<file path="config.mk">
export PLATFORM = asap7
export DESIGN_NAME = quadra_collect
export DESIGN_NICKNAME = d
export VERILOG_FILES = /design/src/rtl/quadra_collect.sv
export SDC_FILE = /design/constraint.sdc
export NUM_CORES = 1
export LEC_CHECK = 0
export ABC_AREA = 1
export BUFFER_PORTS_ARGS = -buffer_cell BUFx4_ASAP7_75t_R
export CORE_MARGIN = 1
export CORE_UTILIZATION = 57
export CORNER = BC
export CTS_BUF_LIST = BUFx4_ASAP7_75t_R
export DETAILED_ROUTE_END_ITERATION = 8
export PLACE_DENSITY = 0.85
export SETUP_SLACK_MARGIN = 2.0
export SYNTH_ARGS = -nofsm -noshare
export SYNTH_HDL_FRONTEND = slang
export SYNTH_SLANG_ARGS = --single-unit
</file>
<file path="constraint.sdc">
# times in ps, capacitances in fF
create_clock -name clk -period 230 [get_ports clk]
set_input_delay 46 -clock clk [delete_from_list [all_inputs] [get_ports clk]]
set_output_delay 46 -clock clk [all_outputs]
set_load 0.5 [all_outputs]
</file>
<file path="src/rtl/quadra_collect.sv">
// quadra_collect: credit-controlled result FIFO behind the quadratic evaluator.
// Define QUADRA_COLLECT_MINMAX_EN to add the running y_min / y_max registers.
module quadra_collect #(
   parameter int Y_W   = 20,
   parameter int LAT   = 1,
   parameter int DEPTH = 8
) (
   input  logic                       clk,
   input  logic                       rst_b,
   input  logic                       in_valid,
   output logic                       in_ready,
   input  logic [Y_W-1:0]             y,
   input  logic                       clr,
   output logic                       out_valid,
   input  logic                       out_ready,
   output logic [Y_W-1:0]             out_data,
   output logic [$clog2(DEPTH+1)-1:0] count
`ifdef QUADRA_COLLECT_MINMAX_EN
   ,
   output logic [Y_W-1:0]             y_min,
   output logic [Y_W-1:0]             y_max
`endif
);

   localparam int AW = $clog2(DEPTH);
   localparam int CW = $clog2(DEPTH+1);
   localparam int IW = $clog2(LAT+1);

   logic           acc;
   logic           land;
   logic           wr;
   logic           rd;
   logic [LAT-1:0] vsr;
   logic [IW-1:0]  infl;
   logic [AW-1:0]  wptr;
   logic [AW-1:0]  rptr;
   logic [CW:0]    occ;
   logic [Y_W-1:0] mem [DEPTH];

   // Credits cover both stored entries and results still inside the evaluator
   assign occ       = (CW+1)'(count) + (CW+1)'(infl);
   assign in_ready  = occ < (CW+1)'(DEPTH);
   assign acc       = in_valid & in_ready;
   assign land      = vsr[LAT-1];
   assign out_valid = count != '0;
   assign wr        = land & ~clr;
   assign rd        = out_valid & out_ready & ~clr;

   always_ff @(posedge clk or negedge rst_b) begin
      if (!rst_b) begin
         vsr  <= '0;
         infl <= '0;
      end else if (clr) begin
         vsr  <= '0;
         infl <= '0;
      end else begin
         vsr[0] <= acc;
         for (int i = 1; i < LAT; i++)
            vsr[i] <= vsr[i-1];
         if (acc & ~land)
            infl <= infl + IW'(1);
         else if (land & ~acc)
            infl <= infl - IW'(1);
      end
   end

   always_ff @(posedge clk) begin
      if (wr)
         mem[wptr] <= y;
   end

   always_ff @(posedge clk or negedge rst_b) begin
      if (!rst_b) begin
         wptr     <= '0;
         rptr     <= '0;
         count    <= '0;
         out_data <= '0;
      end else if (clr) begin
         wptr     <= '0;
         rptr     <= '0;
         count    <= '0;
         out_data <= '0;
      end else begin
         if (wr)
            wptr <= wptr + AW'(1);
         if (rd)
            rptr <= rptr + AW'(1);
         if (wr & ~rd)
            count <= count + CW'(1);
         else if (rd & ~wr)
            count <= count - CW'(1);
         // Head register: next entry is in mem unless it is the one arriving now
         if (rd) begin
            if (count != CW'(1))
               out_data <= mem[rptr + AW'(1)];
            else if (wr)
               out_data <= y;
         end else if (wr && count == '0) begin
            out_data <= y;
         end
      end
   end

`ifdef QUADRA_COLLECT_MINMAX_EN
   localparam logic [Y_W-1:0] MAXP = {1'b0, {(Y_W-1){1'b1}}};
   localparam logic [Y_W-1:0] MINN = {1'b1, {(Y_W-1){1'b0}}};

   always_ff @(posedge clk or negedge rst_b) begin
      if (!rst_b) begin
         y_min <= MAXP;
         y_max <= MINN;
      end else if (clr) begin
         y_min <= MAXP;
         y_max <= MINN;
      end else if (wr) begin
         if ($signed(y) < $signed(y_min))
            y_min <= y;
         if ($signed(y) > $signed(y_max))
            y_max <= y;
      end
   end
`endif

endmodule

</file>
Yosys cells after proc, flatten, opt, wreduce, memory -nomap -nowiden:

Memory sizes are Yosys's and may differ from the RTL's.
Cells that the tools add are included.

* $lt $le $gt $ge: 1
* eq/ne operators: 2
* add/subtract/negate cells: 7
* reduce and logical (&&, ||, !) cells: 9
* muxes and demuxes: 18
* bitwise logic cells: 13

Operator list (number)
* 20-bit 2-to-1 mux: 5
* 3-bit 2-to-1 mux: 4
* 4-bit 2-to-1 mux: 3
* 3-bit nonzero test: 3
* 1-bit bitwise AND: 8
* 3-bit by 1-bit adder with 3-bit output, second input constant: 2
* 1-bit 2-to-1 mux: 6
* 4-bit by 1-bit adder with 5-bit output: 1
* 5-bit by 4-bit < comparator with 1-bit output, second input constant: 1
* 1-bit inverter: 5
* 4-bit by 1-bit adder with 4-bit output, second input constant: 1
* 4-bit zero test: 1
* 4-bit by 1-bit inequality test with 1-bit output, second input constant: 1
* 4-bit by 3-bit inequality test with 1-bit output, second input constant: 1
* 2-bit nonzero test: 2
* 4-bit nonzero test: 1
* 4-bit by 1-bit subtractor with 4-bit output, second input constant: 1
* 2-bit AND reduction: 1
* 1-bit adder, second input constant: 1
* 1-bit logical AND: 1
* 1-bit subtractor, second input constant: 1

* bits in writable memories: 160
* memories kept: 1
* bits in registers: 32
* output and inout port bits: 26

Memories
* mem: depth 8, bits a word 20, read ports 1, clocked after Yosys merged registers in 0, wr ports 1, line 38 `logic [Y_W-1:0] mem [DEPTH];`

Longest topological paths before layout:

Gate-level depths: netlist (run 1).

* word-level depth: 8
* gate-level depth with buffers: 10
* gate-level depth less buffers: 8

Worst setup path before layout (run 1):

Ideal clock, no wire load.

* path kind: register to register
* from: register count[1]
* to: register count[2]
* clock period less this slack: 202.2 ps
* setup time: 15.4 ps
* slack: 27.8 ps
* stages on the path, launching flop included: 9
* arrival time: 186.8 ps
* data required time: 214.6 ps
* path through: DFFASRHQNx1 -> NAND2x2 -> OAI21x1 -> NOR2x2 -> NAND2x1 -> OAI21x1 -> INVx1 -> NAND2x1 -> OAI21x1

* longest elaborated chain between the ends: 7

RTL lines
* start, declared: line 17 `output logic [$clog2(DEPTH+1)-1:0] count`
* start signal, assigned: line 89 `count <= count + CW'(1);`
* start signal, assigned: line 91 `count <= count - CW'(1);`
* branches (longest 7 deep; another with 4-bit by 1-bit subtractor with 4-bit output)

Parallel ways; which one is timed is not known. The select of a mux whose other input is x is not followed.
A chain may end at the register's enable or synchronous reset.

Worst setup path after layout (run 1):

* from: register count[1]
* to: output port out_valid

* longest elaborated chain between the ends: 1

RTL lines
* 4-bit nonzero test: line 45 `assign out_valid = count != '0;`
* end, declared: line 14 `output logic out_valid,`

No other way between the ends.

==> results of run 1 <==
## worst max-delay path, stage by stage, from the launching register on
cell and delay, ps:
DFFASRHQNx1 60, NAND2x2 22, NOR2x1 15, INVx1 11
BUFx4f 13
## cell type report
type                            count  area share (%)
Multi-Input combinational cell    766            46.2
Inverter                          165            4.50
Clock inverter                     15            1.67
Timing Repair Buffer              115            7.20
Tap cell                          118            2.13
Tie cell                           32           0.866
Clock buffer                       17            1.07
Sequential cell                   192            36.4
## metrics by stage
| stage | std cells | setup slack (ps) | instance area (um2) | util, % |
|---|---|---|---|---|
| floorplan | 1224 | 27.8 | 148 | - |
| CTS | 1416 | 2.77 | 161 | 63.3 |
| global route | 1420 | -3.65 | 162 | 63.5 |
| global placement | 1373 | 11.2 | 156 | 61.1 |
| detailed placement | 1373 | 9.54 | 156 | 61.1 |
| finish | 1420 | 3.11 | 162 | 63.5 |
## metal layers
metal / global-route usage (%) / up-vias
M1: - / 3875
M2: 26.2 / 5365
M3: 22.4 / 565
M4: 2.18 / 54
M5: 2.15 / 0
M6: 0 / 0
M7: 0 / -
## registers in the layout, summed over array words and instances, names as in the netlist
signal / cells
mem: 160
out_data: 20
count: 4
rptr: 3
wptr: 3
infl: 1
land: 1
## report_power, final
part           leakage (nW)  switching, mW  internal (mW)
Clock                  2.52          0.505          0.231
Combinational          70.6           1.02          0.719
Sequential             27.7          0.111           1.59
## cells by family (layout without fill, tap and decap cells)
| kind of cell | Yosys count | count (layout) |
|---|---|---|
| flops | 192 | 192 |
| simple gates | 432 | 432 |
| buf+inv | 234 | 312 |
| other cells | 1 | 32 |
| compound gates | 330 | 330 |
| xor+xnor | 4 | 4 |
## Yosys cell counts, drive strengths merged
cell type	n	share of area (%)
NAND2	210	13
NOR2	194	12
INV	165	5.0
DFFHQN	160	32
AO21	110	6.6
OAI21	100	8.0
BUF	69	4.0
OA21	58	4.0
AOI21	47	3.7
DFFASRHQN	32	8.3
AND2	13	0.78
NAND3	8	0.88
AOI22	7	0.70
OAI22	6	0.60
NOR3	5	0.55
XOR2	4	0.44
AND3	2	0.12
AO22	2	0.18
TIEHI	1	0.030
## final timing paths
kind,cells past startpoint,slack [ps],startpoint,endpoint
setup / recovery,4,3,count[1]$_DFFE_PN0P_,out_valid
hold / removal,2,3,y[1],mem[1][1]$_DFFE_PP_
setup reg to reg,7,8,count[1]$_DFFE_PN0P_,out_data[1]$_DFFE_PN0P_
hold reg to reg,2,45,mem[0][10]$_DFFE_PP_,mem[0][10]$_DFFE_PP_
max in group asynchronous,2,205,rst_b,out_data[2]$_DFFE_PN0P_
min in group asynchronous,2,7,rst_b,out_data[13]$_DFFE_PN0P_
## what timing repair did
action | 4_1_cts | 5_1_grt
setup buffers | 9 | 4
resized for setup | 3 | 2
pin swaps | 4 | 4
endpoints found under the setup margin | 2 | 18
hold buffers | 2 | 0
endpoints found under the hold margin | 33 | 0
## cells in the final DEF, fill, tap and decap left out, drive strengths merged, types with 7 or more instances in the layout
cell / instances
NAND2: 210
NOR2: 194
INV: 174
DFFHQN: 160
BUF: 132
AO21: 110
OAI21: 100
OA21: 58
AOI21: 47
DFFASRHQN: 32
TIEHI: 32
AND2: 13
NAND3: 8
AOI22: 7
==> impl_metrics.yaml, run 1 <==
yosys:
  synth-compound-area-share_pct: 23.8
  seq_area_frac_synth_pct: 40.1
  synth_xor_area_share_pct: 0.438
  yosys.area_share.simple_pct: 26.7
  syn_area_per_cell_um2: 0.123
  synth_comb_area_leader: "simple AND/OR/NAND/NOR gates"
  ys_types: 25
  syn_area_um2: 147
  synthAdderAreaFrac_pct: 0
  yosys_warnings: 1
  ys_ff_latch: 192
  synth_cells: 1193
sta:
  fin_crit_sh_pct: 98.6
  fin_worst_skew_ps: 6.11
  worst_pin_slew_ps: 116
  hold_viol_final: 0
  drv_slew: 0
  tns_ps: 0
  rsz0062_at_grt: "true"
  max_freq_mhz: 4410
  finalSetupViolations: 0
  holdWs_ps: 3.01
  finalCriticalPeriod_ps: 227
  relSlewSlack_pct: 63.7
layout:
  fin_nets: 1314
  drive_above_1_share_pct: 17.9
  final.fill_count: 1312
  multiInputGateArea_um2: 74.6
  area_delta_synth_final_pct: 10.3
  regArea_um2: 58.8
  antenna_cells: 0
global_routing:
  grt_max_degree: 41
  grt_pass1_wl_um: 4570
  grt_overflow: 0
  grtUsageTotal_pct: 10.9
  grt_pass1_vias: 9173
route:
  via_per_inst: 6.94
  drt_iter0_markers: 176
  dr.pass1.iters: 4
  wl_per_cell_um: 2.00
  wl_m2_um: 1030
  highest_layer: "M5"
  vias: 9859
  routed_wl_um: 2840
  dr_wl_m4_um: 341
  wl_m3_um: 1420
  ant_nets: 0
  drc: 0
clock_tree:
  clk_pin_slew_ps: 26
  cts_max_level: 4
  clockBufferDepth: 2
  clock_latency_ps: 61
  numCtsBuffers: 17
  cts.sinks: 192
  tritoncts: "built"
  cts_root_buffer: "BUFx4"
setup_path:
  critPathKind: "flip-flop to primary output"
  crit_fanout: 4
  cp.required_ps: 184
  endpoint_kind: "primary output"
  cp-start-kind: "flip-flop"
  cp.arrival_ps: 181
power:
  total_power_mw: 4.18
  p_leak_nw: 101
  ir_worst_vdd_v: 0.00937
  p_per_area_nw_per_um2: 25800
die:
  floorplan.rows: 59
  die_area_um2: 325
  ioPinCount: 51
  die_y_um: 18.0
  die_x_um: 18.0
  initial_core_util_pct: 57.6
  core_area_um2: 255
placed_design:
  place.gp.congestion: 0.605
  hpwl_um: 2000
  portBuffers: 50
run_status:
  status: "finished clean"
min_path:
  hold_class: "input pin to flip-flop"
run:
  drv_cap: 0
Note: power is estimated with default switching activity, not from simulation.
==> run 2: changes to the inputs <==
Settings changed: PLACE_DENSITY 0.85 to 0.88.
Clock period 230 ps to 200 ps, I/O delays scaled along.
==> impl_metrics.yaml, run 2 (synthesized netlist as in run 1, its figures left out) <==
sta:
  fin_worst_skew_ps: 5.99
  fin_ws_ps: -19.5
  max_freq_mhz: 4560
  rsz0062_at_grt: "true"
  fin_crit_sh_pct: 110
  hold_viol_final: 0
  holdWs_ps: 5.20
  drv_slew: 0
  tns_ps: -401
  finalSetupViolations: 28
  worst_pin_slew_ps: 77.0
  relSlewSlack_pct: 75.9
  finalCriticalPeriod_ps: 220
placed_design:
  place.gp.congestion: 0.597
  dp_cells: 1403
  hpwl_um: 2040
  dpl_cell_area_um2: 159
  portBuffers: 50
layout:
  top_register: "mem"
  regArea_um2: 58.8
  stdcell_area_um2: 171
  antenna_cells: 0
  largest_register_ff_count: 160
  fin_nets: 1386
  most-common-layout-cells: "NAND2x1 (202), NOR2x1 (186), DFFHQNx1 (160), INVx1 (155), AO21x1 (109)"
  reg_top3: "mem (160), out_data (20), count (4)"
  multiInputGateArea_um2: 75.6
  area_delta_synth_final_pct: 16.9
  instances_no_fill: 1492
  final.fill_count: 1178
  drive_above_1_share_pct: 23.6
  final_common_cell: "NAND2x1"
setup_path:
  worst_path_largest_cell_delay_ps: 47
  cp.required_ps: 160
  rr_worst_depth: 10
  cp-start-kind: "flip-flop"
  crit_chain: "BUFx3 > NAND2x2 > BUFx6f > NOR2x2 > INVx2 > BUFx6f"
  endpoint_kind: "primary output"
  cp.arrival_ps: 180
  critPathKind: "flip-flop to primary output"
  cpMostUsedCell: "BUFx6f"
  crit_slowest_cell: "DFFASRHQNx1"
  crit_fanout: 2
die:
  ioPinCount: 51
  core_area_um2: 255
  initial_core_util_pct: 57.6
  floorplan.rows: 59
  die_y_um: 18.0
  die_x_um: 18.0
  die_area_um2: 325
clock_tree:
  numCtsBuffers: 17
  clockBufferDepth: 2
  clk_pin_slew_ps: 27
  clock_latency_ps: 62
  cts_root_buffer: "BUFx4"
  tritoncts: "built"
  cts_max_level: 4
  cts.sinks: 192
power:
  p_sw_share_pct: 39.7
  p_seq_share_pct: 37.7
  comb_power_share_pct: 44.3
  p_int_mw: 3.12
  p_sw_mw: 2.05
  total_power_mw: 5.18
  p_leak_nw: 111
  clock_power_share_pct: 18.0
  ir_worst_vdd_v: 0.0108
  p_per_area_nw_per_um2: 30200
route:
  drc: 0
  ant_nets: 0
  wl_per_cell_um: 2.05
  vias: 10400
  drt_iter0_markers: 125
  via_per_inst: 6.98
  dr.pass1.iters: 3
  routed_wl_um: 3060
run_status:
  violations: "setup timing"
  status: "complete, but fails checks"
min_path:
  hold_class: "input pin to flip-flop"
  whs_path_depth: 3
global_routing:
  grtUsageTotal_pct: 11.4
  grt_overflow: 0
  gr-max-usage-layer: "M2"
  grt_pass1_wl_um: 4750
  grtUsagem3_pct: 24.2
  use_m4_pct: 2.20
  grt_max_degree: 30
  use_m2_pct: 26.5
  grt_pass1_vias: 9513
run:
  drv_cap: 0
-- run 2: area by class of cell --
cell class | instances | area share (%)
inverters | 165 | 4.34
tie cells | 32 | 0.817
repair buffers | 187 | 11.3
clock inverters | 15 | 2.04
flip-flops and latches | 192 | 34.3
clock buffers | 17 | 1.01
well taps | 118 | 2.01
multi-input cells | 766 | 44.1
-- run 2: worst max-delay path: cells and delay by family (launching register included) --
kind          cells  cell delay [ps]
buf+inv           4               51
flops             1               47
simple gates      2               19
-- run 2: path summary, 6_finish.rpt --
kind                       slack, ps                        to            startpoint
min reg2reg                       45       mem[0][0]$_DFFE_PP_   mem[0][0]$_DFFE_PP_
min                                5            land$_DFF_PN0_              in_valid
max reg2reg                      -19  out_data[16]$_DFFE_PN0P_  count[1]$_DFFE_PN0P_
min in group asynchronous          8  out_data[10]$_DFFE_PN0P_                 rst_b
max                              -20                 out_valid  count[1]$_DFFE_PN0P_
max in group asynchronous        147  out_data[12]$_DFFE_PN0P_                 rst_b
-- run 2: per-layer routing --
metal	wire (um)	share of wire [%]
M6	0	0
M5	53	1.7
M4	376	12
M2	1060	35
M3	1570	51
M7	0	0
-- run 2: timing repair --
item	in CTS	in global routing
gates resized for setup	44	17
setup endpoints to repair	24	30
cloned	5	0
setup buffers	17	11
endpoints found under the hold margin	67	7
hold buffers	22	2
pin swaps	14	21
-- run 2: per-stage QoR --
stage	util, %	worst slack [ps]
6_report	67.3	-19.5
3_5_place_dp	62.5	-0.966
4_1_cts	66.6	-17.6
2_1_floorplan	-	2.31
3_3_place_gp	62.5	1.75
5_1_grt	67.3	-25.5
-- run 2: power groups by stage --
stage	registers (mW)	logic, mW	clock network, mW
floorplan	2.00	1.59	0
global placement	2.01	2.01	0
detailed placement	2.02	2.03	0
CTS	1.95	2.21	0.929
global route	1.96	2.38	0.970
finish	1.95	2.29	0.933
